## src/rtl/fighter_pkg.sv

```systemverilog
// -----------------------------------------------------------------------------
// fighter_pkg
// Shared types for the fighter animation path: attack codes, sprite ids and
// the sequencer state encoding, plus the state-to-sprite lookup used when the
// sprite register is refreshed at the start of vertical blank.
// -----------------------------------------------------------------------------
package fighter_pkg;

   typedef enum logic [1:0] {
      MV_NONE  = 2'd0,
      MV_PUNCH = 2'd1,
      MV_KICK  = 2'd2
   } move_t;

   typedef enum logic [2:0] {
      SPR_IDLE         = 3'd0,
      SPR_CROUCH       = 3'd1,
      SPR_PUNCH        = 3'd2,
      SPR_CROUCH_PUNCH = 3'd3,
      SPR_KICK         = 3'd4,
      SPR_HIT          = 3'd5
   } sprite_id_t;

   typedef enum logic [2:0] {
      IDLE    = 3'd0,
      WINDUP  = 3'd1,
      ACTIVE  = 3'd2,
      RECOVER = 3'd3,
      HITSTUN = 3'd4
   } anim_state_t;

   // Sprite shown for a given state. IDLE follows the live crouch button;
   // the attack phases use the crouch level captured when the attack began.
   function automatic sprite_id_t sprite_for(
      input anim_state_t st,
      input move_t       mv,
      input logic        crouch_latched,
      input logic        crouch_now
   );
      sprite_id_t spr;
      spr = SPR_IDLE;
      case (st)
         IDLE:    spr = crouch_now ? SPR_CROUCH : SPR_IDLE;
         WINDUP,
         ACTIVE: begin
            if (mv == MV_KICK)
               spr = SPR_KICK;
            else if (mv == MV_PUNCH)
               spr = crouch_latched ? SPR_CROUCH_PUNCH : SPR_PUNCH;
            else
               spr = crouch_latched ? SPR_CROUCH : SPR_IDLE;
         end
         RECOVER: spr = crouch_latched ? SPR_CROUCH : SPR_IDLE;
         HITSTUN: spr = SPR_HIT;
         default: spr = SPR_IDLE;
      endcase
      return spr;
   endfunction

endpackage

```

## src/rtl/anim_frame_counter.sv

```systemverilog
// -----------------------------------------------------------------------------
// anim_frame_counter
// Loadable 4-bit down-counter measuring phase length in video frames.
//   vga_clk   : pixel clock
//   reset_n   : asynchronous active-low reset (count -> 0)
//   load      : load load_val this cycle (wins over a decrement)
//   load_val  : phase length, 1..15
//   dec_en    : decrement enable, driven by frame_start
//   last      : count == 1, i.e. the next decrement ends the phase
// The count holds at zero so an idle sequencer never wraps to 15.
// -----------------------------------------------------------------------------
module anim_frame_counter (
   input  logic       vga_clk,
   input  logic       reset_n,
   input  logic       load,
   input  logic [3:0] load_val,
   input  logic       dec_en,
   output logic       last
);

   logic [3:0] count;

   // NOTE: state registers use non-blocking assignments so every flop
   // samples pre-edge values regardless of block evaluation order.
   always_ff @(posedge vga_clk or negedge reset_n) begin
      if (!reset_n)
         count <= 4'd0;
      else if (load)
         count <= load_val;
      else if (dec_en && count != 4'd0)
         count <= count - 4'd1;
   end

   assign last = (count == 4'd1);

endmodule

```

## src/rtl/fighter_anim_sequencer.sv

```systemverilog
// -----------------------------------------------------------------------------
// fighter_anim_sequencer
// Sequences a fighter's attack animation: IDLE -> WINDUP -> ACTIVE -> RECOVER
// -> IDLE, with a HITSTUN detour whenever the fighter is struck. Phase lengths
// are counted in video frames (frame_start pulses).
//   vga_clk     : pixel clock
//   reset_n     : asynchronous active-low reset
//   frame_start : one-cycle pulse at the start of vertical blank
//   move_valid  : attack request valid
//   move_req    : attack code (move_t)
//   crouch_hold : crouch button level
//   hit_taken   : one-cycle pulse when the fighter is struck
//   move_ack    : one-cycle pulse when an attack is accepted
//   busy        : high in any state other than IDLE
//   hit_active  : high in ACTIVE only (hitbox live)
//   sprite_sel  : sprite_id_t, refreshed only at frame_start
// -----------------------------------------------------------------------------
module fighter_anim_sequencer
   import fighter_pkg::*;
#(
   parameter int WINDUP_FRAMES  = 3,
   parameter int ACTIVE_FRAMES  = 4,
   parameter int RECOVER_FRAMES = 6,
   parameter int HITSTUN_FRAMES = 10
) (
   input  logic       vga_clk,
   input  logic       reset_n,
   input  logic       frame_start,
   input  logic       move_valid,
   input  logic [1:0] move_req,
   input  logic       crouch_hold,
   input  logic       hit_taken,
   output logic       move_ack,
   output logic       busy,
   output logic       hit_active,
   output logic [2:0] sprite_sel
);

   localparam logic [3:0] WINDUP_LEN  = WINDUP_FRAMES[3:0];
   localparam logic [3:0] ACTIVE_LEN  = ACTIVE_FRAMES[3:0];
   localparam logic [3:0] RECOVER_LEN = RECOVER_FRAMES[3:0];
   localparam logic [3:0] HITSTUN_LEN = HITSTUN_FRAMES[3:0];

   anim_state_t state, state_nxt;
   move_t       move_lat;
   logic        crouch_lat;
   sprite_id_t  sprite_q;

   logic        cnt_load;
   logic [3:0]  cnt_load_val;
   logic        cnt_last;
   logic        accept;

   anim_frame_counter u_frame_cnt (
      .vga_clk  (vga_clk),
      .reset_n  (reset_n),
      .load     (cnt_load),
      .load_val (cnt_load_val),
      .dec_en   (frame_start),
      .last     (cnt_last)
   );

   // Next-state decision. A hit outranks both a new request and a
   // phase-ending frame; a hit during HITSTUN does not restart the stun.
   // Phases end on the frame_start where the counter reads 1, so a phase of
   // N frames spans exactly N pulses.
   always_comb begin
      // NOTE: every output of this block gets a default first so no path
      // leaves a variable unassigned and infers a latch.
      state_nxt    = state;
      cnt_load     = 1'b0;
      cnt_load_val = 4'd0;
      accept       = 1'b0;

      if (hit_taken && state != HITSTUN) begin
         state_nxt    = HITSTUN;
         cnt_load     = 1'b1;
         cnt_load_val = HITSTUN_LEN;
      end else begin
         case (state)
            IDLE: begin
               if (move_valid && move_t'(move_req) != MV_NONE) begin
                  state_nxt    = WINDUP;
                  cnt_load     = 1'b1;
                  cnt_load_val = WINDUP_LEN;
                  accept       = 1'b1;
               end
            end
            WINDUP: begin
               if (frame_start && cnt_last) begin
                  state_nxt    = ACTIVE;
                  cnt_load     = 1'b1;
                  cnt_load_val = ACTIVE_LEN;
               end
            end
            ACTIVE: begin
               if (frame_start && cnt_last) begin
                  state_nxt    = RECOVER;
                  cnt_load     = 1'b1;
                  cnt_load_val = RECOVER_LEN;
               end
            end
            RECOVER,
            HITSTUN: begin
               // The closing decrement takes the counter to zero on its own.
               if (frame_start && cnt_last)
                  state_nxt = IDLE;
            end
            default: state_nxt = IDLE;
         endcase
      end
   end

   // busy/hit_active are derived from state_nxt so they change on the same
   // edge as the state register. The sprite samples the pre-edge state so a
   // change only ever lands at the start of vertical blank.
   always_ff @(posedge vga_clk or negedge reset_n) begin
      if (!reset_n) begin
         state      <= IDLE;
         move_lat   <= MV_NONE;
         crouch_lat <= 1'b0;
         move_ack   <= 1'b0;
         busy       <= 1'b0;
         hit_active <= 1'b0;
         sprite_q   <= SPR_IDLE;
      end else begin
         state      <= state_nxt;
         move_ack   <= accept;
         busy       <= (state_nxt != IDLE);
         hit_active <= (state_nxt == ACTIVE);
         if (accept) begin
            move_lat   <= move_t'(move_req);
            crouch_lat <= crouch_hold;
         end
         if (frame_start)
            sprite_q <= sprite_for(state, move_lat, crouch_lat, crouch_hold);
      end
   end

   assign sprite_sel = sprite_q;

endmodule

```

## config.mk

```make
export PLATFORM = ihp-sg13g2
export DESIGN_NAME = fighter_anim_sequencer
export DESIGN_NICKNAME = d
export VERILOG_FILES = /design/src/rtl/fighter_pkg.sv /design/src/rtl/anim_frame_counter.sv /design/src/rtl/fighter_anim_sequencer.sv
export SDC_FILE = /design/constraint.sdc
export NUM_CORES = 1
export LEC_CHECK = 0
export ABC_AREA = 1
export BUFFER_PORTS_ARGS = -buffer_cell sg13g2_buf_2
export CAP_MARGIN = 40
export CORE_AREA = 22 22 85 88
export CTS_BUF_LIST = sg13g2_buf_2
export DETAILED_ROUTE_END_ITERATION = 8
export DIE_AREA = 0 0 107 110
export GPL_TIMING_DRIVEN = 0
export SLEW_MARGIN = 20
export SYNTH_ARGS = -nofsm -noshare
export SYNTH_HDL_FRONTEND = slang
export SYNTH_SLANG_ARGS = --single-unit
```

## constraint.sdc

```tcl
create_clock -name vga_clk -period 1.5 [get_ports vga_clk]
set_input_delay 0.075 -clock vga_clk [delete_from_list [all_inputs] [get_ports vga_clk]]
set_output_delay 0.075 -clock vga_clk [all_outputs]
set_load 0.005 [all_outputs]
```

## ihp-sg13g2_excerpts/config.mk

```make
# Excerpt of ihp-sg13g2/config.mk
# The design's config.mk overrides what is set with ?=.
export DONT_USE_CELLS += \
sg13g2_lgcp_1 \
sg13g2_sighold \
sg13g2_slgcp_1 \
sg13g2_dfrbp_2
export IO_PLACER_V ?= Metal2
export IO_PLACER_H ?= Metal3
export CORE_MARGIN ?= 17.5
export PLACE_DENSITY ?= 0.65
export MIN_ROUTING_LAYER    ?= Metal2
export MAX_ROUTING_LAYER    ?= Metal5
```

## ihp-sg13g2_excerpts/tech.lef

```lef
# Excerpt of ihp-sg13g2/lef/sg13g2_tech.lef
LAYER Metal2
  TYPE ROUTING ;
  DIRECTION VERTICAL ;
  PITCH 0.48 ;
  WIDTH 0.20 ;
END Metal2
LAYER Metal3
  TYPE ROUTING ;
  DIRECTION HORIZONTAL ;
  PITCH 0.42 ;
  WIDTH 0.20 ;
END Metal3
LAYER Metal4
  TYPE ROUTING ;
  DIRECTION VERTICAL ;
  PITCH 0.48 ;
  WIDTH 0.20 ;
END Metal4
LAYER Metal5
  TYPE ROUTING ;
  DIRECTION HORIZONTAL ;
  PITCH 0.42 ;
  WIDTH 0.20 ;
END Metal5
# Excerpt of ihp-sg13g2/lef/sg13g2_stdcell.lef
SITE CoreSite
  CLASS CORE ;
  SIZE 0.48 BY 3.78 ;
END CoreSite
```

## ihp-sg13g2_excerpts/setRC.tcl

```tcl
# Excerpt of ihp-sg13g2/setRC.tcl
# kohm/um and pF/um, for estimates until the routed wires are extracted.
set_layer_rc -layer Metal2 -resistance 2.53519E-03 -capacitance 1.69121E-04
set_layer_rc -layer Metal3 -resistance 1.54329E-03 -capacitance 1.82832E-04
set_layer_rc -layer Metal4 -resistance 6.31424E-04 -capacitance 1.66454E-04
set_layer_rc -layer Metal5 -resistance 6.84051E-04 -capacitance 8.57431E-05
set_wire_rc -signal -resistance 2.07259E-03 -capacitance 1.73072E-04
set_wire_rc -clock -resistance 2.48603E-03 -capacitance 1.44812E-04
```

## ihp-sg13g2_excerpts/cells.lib

```liberty
/* Parts of the Liberty data used for synthesis and timing (excerpt, values as in the source).
   Cells: for some kinds of gate, the type with the most total area after synthesis of the first
   run. Some cells of the worst setup path after layout of the first run are included. Delay tables
   are given for some arcs of that path, cut to the rows and columns near its slews and loads.
   Everything else is left out. */
/* ihp-sg13g2/lib/sg13g2_stdcell_typ_1p20V_25C.lib */
library (sg13g2_stdcell_typ_1p20V_25C) {
  delay_model : table_lookup;
  capacitive_load_unit (1,pf);
  leakage_power_unit : "1pW";
  time_unit : "1ns";
  voltage_unit : "1V";
  nom_temperature : 25;
  nom_voltage : 1.2;
  operating_conditions (sg13g2_stdcell_typ_1p20V_25C) {
    process : 1;
    temperature : 25;
    voltage : 1.2;
  }
  lu_table_template (TIMING_DELAY_7x7ds1) {
    variable_1 : input_net_transition;
    variable_2 : total_output_net_capacitance;
  }
  cell (sg13g2_and2_2) {
    area : 10.8864;
    pin (X) {
      direction : "output";
      function : "(A*B)";
      timing () {
        related_pin : "A";
        timing_sense : positive_unate;
        timing_type : combinational;
        cell_rise (TIMING_DELAY_7x7ds1) {
          index_1 ("0.0186, 0.0966, 0.174");
          index_2 ("0.001, 0.0468");
          values ( \
            "0.0820807, 0.159907", \
            "0.118442, 0.19711", \
            "0.144467, 0.225039" \
          );
        }
      }
    }
    pin (A) {
      direction : "input";
      capacitance : 0.00253864;
    }
    pin (B) {
      direction : "input";
      capacitance : 0.00255322;
    }
  }
  cell (sg13g2_buf_1) {
    area : 7.2576;
    pin (X) {
      direction : "output";
      function : "A";
      timing () {
        related_pin : "A";
        timing_sense : positive_unate;
        timing_type : combinational;
        cell_fall (TIMING_DELAY_7x7ds1) {
          index_1 ("0.0186, 0.0966");
          index_2 ("0.0234, 0.039");
          values ( \
            "0.107891, 0.142774", \
            "0.142136, 0.177085" \
          );
        }
      }
    }
    pin (A) {
      direction : "input";
      capacitance : 0.00226339;
    }
  }
  cell (sg13g2_dfrbpq_1) {
    area : 48.9888;
    cell_leakage_power : 510.516;
    pin (Q) {
      direction : "output";
      function : "IQ";
      timing () {
        related_pin : "CLK";
        timing_sense : non_unate;
        timing_type : rising_edge;
        cell_rise (TIMING_DELAY_7x7ds1) {
          index_1 ("0.0186, 0.0966");
          index_2 ("0.001, 0.0234");
          values ( \
            "0.156312, 0.221556", \
            "0.193883, 0.259702" \
          );
        }
      }
    }
    pin (CLK) {
      direction : "input";
      capacitance : 0.00276968;
    }
    pin (D) {
      direction : "input";
      capacitance : 0.00141962;
    }
    pin (RESET_B) {
      direction : "input";
      capacitance : 0.00508666;
    }
    ff (IQ,IQN) {
      clear : "RESET_B'";
      clocked_on : "CLK";
      next_state : "D";
    }
  }
  cell (sg13g2_inv_4) {
    area : 10.8864;
    pin (Y) {
      direction : "output";
      function : "!(A)";
      timing () {
        related_pin : "A";
        timing_sense : negative_unate;
        timing_type : combinational;
        cell_fall (TIMING_DELAY_7x7ds1) {
          index_1 ("0.0966, 0.174");
          index_2 ("0.001, 0.0936");
          values ( \
            "0.0319803, 0.117677", \
            "0.0399339, 0.151627" \
          );
        }
      }
    }
    pin (A) {
      direction : "input";
      capacitance : 0.0112211;
    }
  }
  cell (sg13g2_nand2_1) {
    area : 7.2576;
    cell_leakage_power : 81.2456;
    pin (Y) {
      direction : "output";
      function : "!(A*B)";
      timing () {
        related_pin : "A";
        timing_sense : negative_unate;
        timing_type : combinational;
        cell_fall (TIMING_DELAY_7x7ds1) {
          index_1 ("0.0186, 0.0966");
          index_2 ("0.001, 0.0234");
          values ( \
            "0.0301493, 0.124142", \
            "0.0529312, 0.165599" \
          );
        }
      }
      timing () {
        related_pin : "B";
        timing_sense : negative_unate;
        timing_type : combinational;
        cell_rise (TIMING_DELAY_7x7ds1) {
          index_1 ("0.0186, 0.0966");
          index_2 ("0.001, 0.0234, 0.039");
          values ( \
            "0.0264791, 0.090237, 0.133536", \
            "0.0522366, 0.133473, 0.178013" \
          );
        }
      }
    }
    pin (A) {
      direction : "input";
      capacitance : 0.00288593;
    }
    pin (B) {
      direction : "input";
      capacitance : 0.00297812;
    }
  }
  cell (sg13g2_nor2_1) {
    area : 7.2576;
    cell_leakage_power : 82.9235;
    pin (Y) {
      direction : "output";
      function : "!(A+B)";
    }
    pin (A) {
      direction : "input";
      capacitance : 0.00304068;
    }
    pin (B) {
      direction : "input";
      capacitance : 0.00291906;
    }
  }
  cell (sg13g2_nor3_2) {
    area : 16.3296;
    pin (Y) {
      direction : "output";
      function : "!(A+B+C)";
      timing () {
        related_pin : "C";
        timing_sense : negative_unate;
        timing_type : combinational;
        cell_rise (TIMING_DELAY_7x7ds1) {
          index_1 ("0.0186, 0.0966");
          index_2 ("0.001, 0.0468, 0.078");
          values ( \
            "0.0462979, 0.253526, 0.390759", \
            "0.0695274, 0.282839, 0.420789" \
          );
        }
      }
    }
    pin (A) {
      direction : "input";
      capacitance : 0.00575969;
    }
    pin (B) {
      direction : "input";
      capacitance : 0.0057518;
    }
    pin (C) {
      direction : "input";
      capacitance : 0.00557185;
    }
  }
}
```

-- After elaboration in Yosys (flattened, before gate mapping)
Index checks and enable logic that the tools add are counted.
- $add $sub $neg: 1
- equality and inequality tests: 9
- muxes and demuxes: 25
- reductions and logical operators: 11
- operator list (kind ; number):
    two-way mux 3 bit ; 8
    one-hot mux 3 bit (4 select lines) ; 2
    two-way mux 4 bit ; 3
    equality test 3 x 2 -> 1 bit, second input constant ; 3
    one-hot mux 3 bit (3 select lines) ; 1
    two-way mux 1 bit ; 8
    equality test 4 x 1 -> 1 bit, second input constant ; 1
    logical AND 1 bit ; 4
    two-way mux 2 bit ; 2
    nonzero test 2 bit ; 2
    nonzero test 4 bit ; 1
    OR reduction 2 bit ; 2
    subtractor 4 x 1 -> 4 bit, second input constant ; 1
    equality test 3 x 1 -> 1 bit, second input constant ; 1
    equality test 3 bit, second input constant ; 1
    zero test 3 bit ; 1
    != test 3 bit, second input constant ; 1
    nonzero test 3 bit ; 1
    equality test 2 x 1 -> 1 bit, second input constant ; 1
    equality test 2 bit, second input constant ; 1
    one-hot mux 1 bit (2 select lines) ; 1
- register bits: 16
- output and inout bits: 6

-- Logic depth before layout (Yosys ltp)
Gate-level depths: netlist of the first run.
- word-level depth: 6
- depth in mapped cells: 9
- mapped depth without buffers: 9

-- Cells and area by module
A second synthesis of the first run with hierarchy kept.
- cells, all modules: 106
- area total of the unflattened synthesis: 1531.4 µm²
- modules (own cells, without submodules) (module ; instances ; cells an instance ; area each (µm²)):
    fighter_anim_sequencer ; 1 ; 73 ; 1074.1
    anim_frame_counter ; 1 ; 33 ; 457.2

-- Least setup slack after synthesis of the first run
No wires, ideal clock.
- kind: reg-to-reg
- start point: register state[2]
- end point: register u_frame_cnt.count[1]
- arrival: 780 ps
- setup slack: 601 ps
- stages on the path, launching flop included: 9
- cells stage by stage: dfrbpq_1 inv_4 nor3_2 nor2b_2 nor2_2 and2_2 nand2_2 nand2_1 nand2_1
- cells in the longest elaborated chain, start to end: 5
- elaborated cells on any way between the ends: 12
- those cells by class: eq/ne: 3; mux: 5; reduce/logical: 4
- ends and longest elaborated chain (element ; line ; text):
    start: declaration ; fighter_anim_sequencer.sv:44 ; anim_state_t state, state_nxt;
    start signal: assignment ; fighter_anim_sequencer.sv:127 ; state <= state_nxt;
    equality test 3 x 1 -> 1 bit / equality test 3 x 2 -> 1 bit (equally long branches) ; fighter_anim_sequencer.sv:80 ; case (state)
    OR reduction 2 bit (no source line) ; n/a ;
    one-hot mux 1 bit (2 select lines) ; fighter_anim_sequencer.sv:80 ;
    two-way mux 1 bit ; fighter_anim_sequencer.sv:75 ; if (hit_taken && state != HITSTUN) begin
    two-way mux 4 bit / nonzero test 2 bit (equally long branches) ; n/a ;
    end signal: assignment ; anim_frame_counter.sv:29 ; count <= load_val;
    end signal: assignment ; anim_frame_counter.sv:31 ; count <= count - 4'd1;
    end: declaration ; anim_frame_counter.sv:21 ; logic [3:0] count;
Parallel ways exist; a longest one is shown, timed or not.
A chain may end at the register's enable or synchronous reset.

-- Final worst setup path of the first run
Ends and elaborated chain as after synthesis.

-- Use of the excerpt's cells after synthesis of the first run
- cells by type (cell type ; number ; total area (µm²)):
    dfrbpq_1 ; 16 ; 783.8
    nand2_1 ; 24 ; 174.2
    nor2_1 ; 12 ; 87.1
    nor3_2 ; 2 ; 32.7
    inv_4 ; 2 ; 21.8
    and2_2 ; 1 ; 10.9
    types not in the excerpt (12) ; 53 ; 464.5
    total ; 110 ; 1574.9

-- Cell delays on the worst setup path of the routed design of the first run
With extracted wires. A load is pins plus wire; the timer also models wire resistance, so a delay can differ from the table's value at that load.
- kind: reg-to-reg
- clock arrival at the launching flip-flop: 0.1856 ns
- arcs (cell type ; timing arc ; edge in and out ; input wire delay (ns) ; input transition (ns) ; fanout ; load capacitance (pF) ; arc delay (ns)):
    dfrbpq_1 ; CLK->Q ; rise->rise ; 0.0000 ; 0.0528 ; 3 ; 0.0229 ; 0.2365
    inv_4 ; A->Y ; rise->fall ; 0.0003 ; 0.0994 ; 4 ; 0.0200 ; 0.0500
    nor3_2 ; C->Y ; fall->rise ; 0.0001 ; 0.0336 ; 3 ; 0.0159 ; 0.1185
    nor2b_2 ; A->Y ; rise->fall ; 0.0002 ; 0.1337 ; 2 ; 0.0063 ; 0.0551
    buf_1 ; A->X ; fall->fall ; 0.0000 ; 0.0370 ; 8 ; 0.0373 ; 0.1466
    nor2_2 ; A->Y ; fall->rise ; 0.0007 ; 0.1206 ; 3 ; 0.0104 ; 0.0992
    and2_2 ; A->X ; rise->rise ; 0.0000 ; 0.0676 ; 5 ; 0.0234 ; 0.1431
    nand2_2 ; A->Y ; rise->fall ; 0.0002 ; 0.0640 ; 4 ; 0.0144 ; 0.0727
    nand2_1 ; B->Y ; fall->rise ; 0.0001 ; 0.0612 ; 1 ; 0.0033 ; 0.0481
    nand2_1 ; A->Y ; rise->fall ; 0.0000 ; 0.0349 ; 1 ; 0.0033 ; 0.0451
- arrival: 1.2023 ns
- data required time: 1.5761 ns
- setup slack: 0.3738 ns

==> results.ini, run 1 <==
[cells_and_area]
flow.area_growth_from_synthesis_pct=11.75
fillerInstances=261
inserted_diodes=0
postLayoutCoreUtil_pct=43.56
final_nets=141
share_of_post_route_cells_with_drive_strength_above_1_pct=21.37

[sta]
rsz0062_at_grt=false
finalCriticalPeriod_ps=1126
setup-tns-final_ps=0
finalHoldViolCount=0
finalSetupViolations=0
hold_slack_ps=72.56
layout_worst_path_cycle_share_pct=75.08
fmaxAchievable_mhz=887.9
fanout_violations=0
slew_headroom_pct=90.81
worst_clock_skew_ps=7.626
worst-slew-pin-transition_ps=230.5
timing.final.max_slew_violations=0

[floorplan]
num_rows=17
boundary_pins=14
die-area_um2=11770
floorplan.core_area_um2=4041
floorplan.initialDensity_pct=38.98
well_tap_count=0
chipWidth_um=107
dieHeight_um=110

[synthesis]
synth-seq-area-share_pct=49.77
netlist-cell-type-count=18
synth-seq-cells=16
synth_largest_area_cell=sg13g2_dfrbpq_1
synth_most_common_cell=sg13g2_nand2_1
count_of_synthesis_stage_warnings_from_yosys=1
yosysTopAreaCellShare_pct=49.77
netlist_top_cells_count=24 x sg13g2_nand2_1, 16 x sg13g2_dfrbpq_1, 14 x sg13g2_inv_1
synthCells=110
synth_area_leaders=sg13g2_dfrbpq_1 50%, sg13g2_nand2_1 11%, sg13g2_nand3_1 7.5%
synth_flop_cell=sg13g2_dfrbpq_1
netlist_area_um2=1575
syn_avg_cell_area_um2=14.32
synth_nets=118

[global_routing]
first_global_vias=712
grt_start_max_net_pins=9
globalRouteTotalUtil_pct=3.531
total_congestion_overflow_after_global_routing=0
grt_antenna_before_repair=0
wire_length_of_the_first_global_routing_pass_um=4291

[setup_path]
timing.critical_path.arrival_ps=1200
cp_common_cell=sg13g2_nand2_1
cp_cell_sequence=inv_4 -> nor3_2 -> nor2b_2 -> buf_1 -> nor2_2 -> and2_2 -> nand2_2 -> nand2_1 -> nand2_1
reg2reg_from=state[2]
startpoint_type=flip-flop
worst-endpoint-required_ps=1580
critical_path_startpoint=state[2]
critical-path-slowest-cell=sg13g2_dfrbpq_1
endpoint_type_of_the_worst_setup_path=flip-flop
criticalPathCategory=flip-flop to flip-flop
cpLargestDelayFamily=simple AND/OR/NAND/NOR gates
timing.critical_path.buf_inv=2
cp_slowest_stage_delay_ps=240
crit_fanout=8

[power_and_ir_drop]
leakage_nw=149.2
design_power_total_w=0.001494
vdd.ir_drop.worst_v=0.005058
power_density_relative_to_cell_area_nw_per_um2=849.1

[clock_network]
postCtsSetupBuffers=0
htree_levels=2
clock_tree_from_tritoncts=built
clock_slew_at_reported_path_ffs_ps=50
cts_hold_buffers=0
cts_made_buffers=5
cts_num_sinks=16
post_cts_resize_count=0
cts-root-buf=sg13g2_buf_2
worst_skew_pair.late_latency_ps=190
clock_buffer_depth=2

[min_path]
worstHoldPathType=primary input to flip-flop
hold_path_startpoint=move_req[1]

[placement]
detailedPlacementHpwl_um=2078
gp_congestion=0.4638
io_buffers=13

[route]
via_density=5.687
drt_pass1_iterations=4
finalWirelength_um=2655
drtAntennaViolNets=0
routedWlPerCell_um=20.27
drtIter0Drc=55
detail_route.drc_violations=0
vias=745

[run_status]
status=completed

[job]
max_cap_violations=0

-- state kept, by name, summed over array words and instances, names as in the netlist --
register           count
busy                   1
crouch_lat             1
hit_active             1
move_ack               1
move_lat               2
sprite_sel             3
state                  3
u_frame_cnt.count      4
-- area by class of cell --
type | instances | area, um2 | area share [%]
repair buffers | 16 | 139.7 | 7.938
flip-flops and latches | 16 | 783.8 | 44.54
multi-input cells | 78 | 693.1 | 39.38
inverters | 16 | 97.98 | 5.567
clock buffers | 5 | 45.36 | 2.577
-- cells in the final DEF, fill, tap and decap left out, types with 3 or more instances in the layout --
cell	n
sg13g2_nor2_1	12
sg13g2_nand3_1	13
sg13g2_dfrbpq_1	16
sg13g2_inv_1	14
sg13g2_nand2_2	3
sg13g2_nand2_1	24
sg13g2_o21ai_1	5
sg13g2_a21oi_1	7
sg13g2_buf_1	3
sg13g2_buf_2	18
-- report_power, final --
group	internal, W	switching (W)
sequential	0.000790	0.0000719
clock	0.0000660	0.0000964
combinational	0.000204	0.000266
total	0.00106	0.000434
-- metal layers --
layer | wire, um | global-route usage [%]
Metal5 | 0 | 0
Metal2 | 1441 | 9.518
Metal3 | 1109 | 5.096
Metal4 | 103 | 0
-- worst min-delay path, stage by stage --
cell            delay, ps
sg13g2_buf_2           60
sg13g2_nor2_1          60
sg13g2_a21oi_1         30
-- worst paths after layout --
| path | slack [ps] | cells after the start | endpoint |
|---|---|---|---|
| setup / recovery | 370 | 9 | u_frame_cnt.count[1] |
| hold / removal | 70 | 3 | move_lat[1] |
| setup reg to reg | 370 | 9 | u_frame_cnt.count[1] |
| hold reg to reg | 290 | 2 | sprite_sel[2] |
| max in group asynchronous | 1160 | 2 | crouch_lat |
| min in group asynchronous | 310 | 2 | hit_active |
-- stage by stage --
stage / instances / cell area (um2) / setup WS, ps
2_1_floorplan: 110 / 1575 / 600.7
5_1_grt: 131 / 1760 / 262.8
4_1_cts: 131 / 1760 / 365.2
3_3_place_gp: 123 / 1693 / 453.3
6_report: 131 / 1760 / 373.8
3_5_place_dp: 126 / 1715 / 391.0
-- logic make-up (layout without fill, tap and decap cells) --
family | Yosys count | after routing | synth area share [%]
muxes | 2 | 2 | 2.304
and+or+nand+nor | 63 | 63 | 33.87
AOI/OAI and AO/OA | 12 | 12 | 6.912
buffers and inverters | 16 | 37 | 6.221
DFF | 16 | 16 | 49.77
xor gates and xnor gates | 1 | 1 | 0.9217
No activity file was read; power rests on OpenSTA's default activity.
==> run 2: changes to the inputs <==
==> constraint.sdc (replaced) <==
create_clock -name vga_clk -period 1 [get_ports vga_clk]
set_input_delay 0.05 -clock vga_clk [delete_from_list [all_inputs] [get_ports vga_clk]]
set_output_delay 0.05 -clock vga_clk [all_outputs]
set_load 0.005 [all_outputs]
==> run 2 against run 1 <==
Sequential power is 52% higher. Sequential share of layout area down 2.1 points. Via count increased by 3.0%. Setup slack got worse by 370 ps. Fmax increased by 13%. Final cell count up 6.1%. Critical path depth rose by 1. Combinational power increased by 78%. Clock power is 54% higher. Total power increased by 60%. Sequential cell count is the same. Non-clock buffer count up 8. Critical path type unchanged. Largest power group unchanged. Highest routed layer unchanged.
==> results.ini, run 2 (synthesis results as in run 1) <==
[run_status]
status=completed

[cells_and_area]
final-seq-area_um2=791.1  ; +0.93%
inserted_diodes=0  ; unchanged
largest_register_ffs=4  ; unchanged
layout.cell_area.non_filler_um2=1863  ; +5.9%
largest-register=u_frame_cnt.count
layout_commonest_cell=sg13g2_nand2_1
flow.area_growth_from_synthesis_pct=18.32
layout_common_cells=19 x sg13g2_nand2_1, 18 x sg13g2_buf_2, 14 x sg13g2_inv_1
share_of_post_route_cells_with_drive_strength_above_1_pct=28.06  ; +6.7 points
fillerInstances=260  ; -0.38%
final_nets=149  ; +5.7%
multiInputGateArea_um2=714.9  ; +3.1%

[setup_path]
crit_fanout=7  ; -1
cp_common_cell=sg13g2_nand2_1
endpoint_type_of_the_worst_setup_path=flip-flop
timing.critical_path.arrival_ps=1070  ; -130 ps
cp_cell_sequence=inv_4 -> nor3_2 -> nor2b_2 -> buf_8 -> nor2_2 -> buf_1 -> nand3_1 -> nand2_1 -> nand2_1 -> nand2_1
startpoint_type=flip-flop
worst-endpoint-required_ps=1070  ; -510 ps
critical_path_startpoint=state[2]
criticalPathCategory=flip-flop to flip-flop
critical-path-slowest-cell=sg13g2_dfrbpq_2
cp_slowest_stage_delay_ps=220  ; -20 ps
reg2reg_from=state[2]

[global_routing]
use_metal4_pct=0  ; unchanged
grt.busiest_layer=Metal2
first_global_vias=723  ; +1.5%
wire_length_of_the_first_global_routing_pass_um=4428  ; +3.2%
grt_antenna_before_repair=0  ; unchanged
globalRouteTotalUtil_pct=3.648  ; +0.12 points
grt_start_max_net_pins=9  ; unchanged
grt_util_metal3_pct=5.127  ; +0.032 points
use_metal2_pct=10.01  ; +0.49 points
total_congestion_overflow_after_global_routing=0  ; unchanged

[floorplan]
dieHeight_um=110  ; unchanged
floorplan.core_area_um2=4041  ; unchanged
chipWidth_um=107  ; unchanged
boundary_pins=14  ; unchanged
well_tap_count=0  ; unchanged
num_rows=17  ; unchanged
floorplan.initialDensity_pct=38.98  ; unchanged
die-area_um2=11770  ; unchanged

[power_and_ir_drop]
p_sw_w=0.0007171  ; +65%
internal_power_w=0.001675  ; +58%
power_density_relative_to_cell_area_nw_per_um2=1284  ; +51%
design_power_total_w=0.002392  ; +60%
vdd.ir_drop.worst_v=0.008106  ; +60%
leakage_nw=143.4  ; -3.9%
switching_share_pct=29.98  ; +0.91 points
combinational_share_of_power_pct=35.0  ; +3.6 points
seq_power_share_pct=54.6  ; -3.1 points
clock_power_share_pct=10.5  ; -0.4 points

[clock_network]
cts_num_sinks=16  ; unchanged
htree_levels=2  ; unchanged
cts-root-buf=sg13g2_buf_2
worst_skew_pair.late_latency_ps=190  ; about the same
clock_tree_from_tritoncts=built
cts_made_buffers=5  ; unchanged
clock_buffer_depth=2  ; unchanged
clock_slew_at_reported_path_ffs_ps=50  ; about the same

[sta]
finalHoldViolCount=0  ; unchanged
worst-slew-pin-transition_ps=235.5  ; +4.979 ps
finalCriticalPeriod_ps=999.2  ; -127.0 ps
fmaxAchievable_mhz=1001  ; +13%
rsz0062_at_grt=true
worst_clock_skew_ps=9.592  ; +1.966 ps
layout_worst_path_cycle_share_pct=99.92  ; +25 points
slew_headroom_pct=90.61  ; -0.20 points
timing.final.max_slew_violations=0  ; unchanged
finalSetupViolations=0  ; unchanged
fanout_violations=0  ; unchanged

[route]
vias=767  ; +3.0%
drt_pass1_iterations=4  ; unchanged
detail_route.drc_violations=0  ; unchanged
metal3_wirelength_um=1118  ; +0.81%
wl_metal2_um=1689  ; +17%
route.metal4.wl_um=68  ; -34%
via_density=5.518  ; -3.0%
routedWlPerCell_um=20.69  ; +2.1%
drtAntennaViolNets=0  ; unchanged
finalWirelength_um=2876  ; +8.3%
drtIter0Drc=83  ; +51%

[placement]
gp_congestion=0.4638  ; unchanged
io_buffers=13  ; unchanged
detailedPlacementHpwl_um=2078  ; unchanged
placed_cell_area_um2=1715  ; unchanged

[min_path]
hold_path_startpoint=move_req[1]
worstHoldPathType=primary input to flip-flop

[job]
max_cap_violations=0  ; unchanged

run 2: per-stage QoR:
step | setup TNS, ps | setup slack [ps] | utilization, % | cells | hold WS, ps
finish | 0 | 0.7715 | 46.12 | 139 | 44.21
CTS | 0 | 1.162 | 44.41 | 134 | 40.14
floorplan | 0 | 100.7 | - | 110 | 147.0
detailed placement | -508.5 | -109.0 | 42.43 | 126 | 244.1
global route | -173.5 | -48.93 | 46.12 | 139 | 39.56
global placement | -163.0 | -46.66 | 41.89 | 123 | 236.0
run 2: per-layer routing:
metal | vias up | part of all wire [%]
Metal1 | 424 | -
Metal2 | 325 | 59
Metal3 | 18 | 39
Metal4 | 0 | 2.4
Metal5 | - | 0
run 2: repair_timing:
action,CTS,global route
pin swaps,3,4
hold buffers,0,0
gates resized for setup,4,9
setup buffers,3,5
endpoints found under the setup margin,7,10
run 2: power by group through the flow:
stage	Sequential, W	Clock [W]	Combinational, W
final	0.00131	0.000250	0.000837
after global routing	0.00132	0.000285	0.000930
after CTS	0.00130	0.000256	0.000745
after detailed placement	0.00131	0	0.000702
after global placement	0.00131	0	0.000685
after floorplan	0.00128	0	0.000522
run 2: critical path, delay by kind of cell (launching register included):
kind,cells,cell delay (ps)
simple gates,7,460
flops,1,220
buf+inv,3,200
run 2: final cells by class:
| class | instances | area share (%) |
|---|---|---|
| Clock buffer | 5 | 2.434 |
| Sequential cell | 16 | 42.45 |
| Multi-Input combinational cell | 78 | 38.36 |
| Timing Repair Buffer | 24 | 11.49 |
| Inverter | 16 | 5.258 |
run 2: path summary, 6_finish.rpt:
kind	endpoint	slack, ps	depth (start not counted)
worst max-delay path	u_frame_cnt.count[1]	0.8	10
worst min-delay path	move_lat[1]	40	3
worst max register to register	u_frame_cnt.count[1]	0.8	10
worst min register to register	sprite_sel[1]	290	2
max in group asynchronous	crouch_lat	680	2
min in group asynchronous	hit_active	290	2
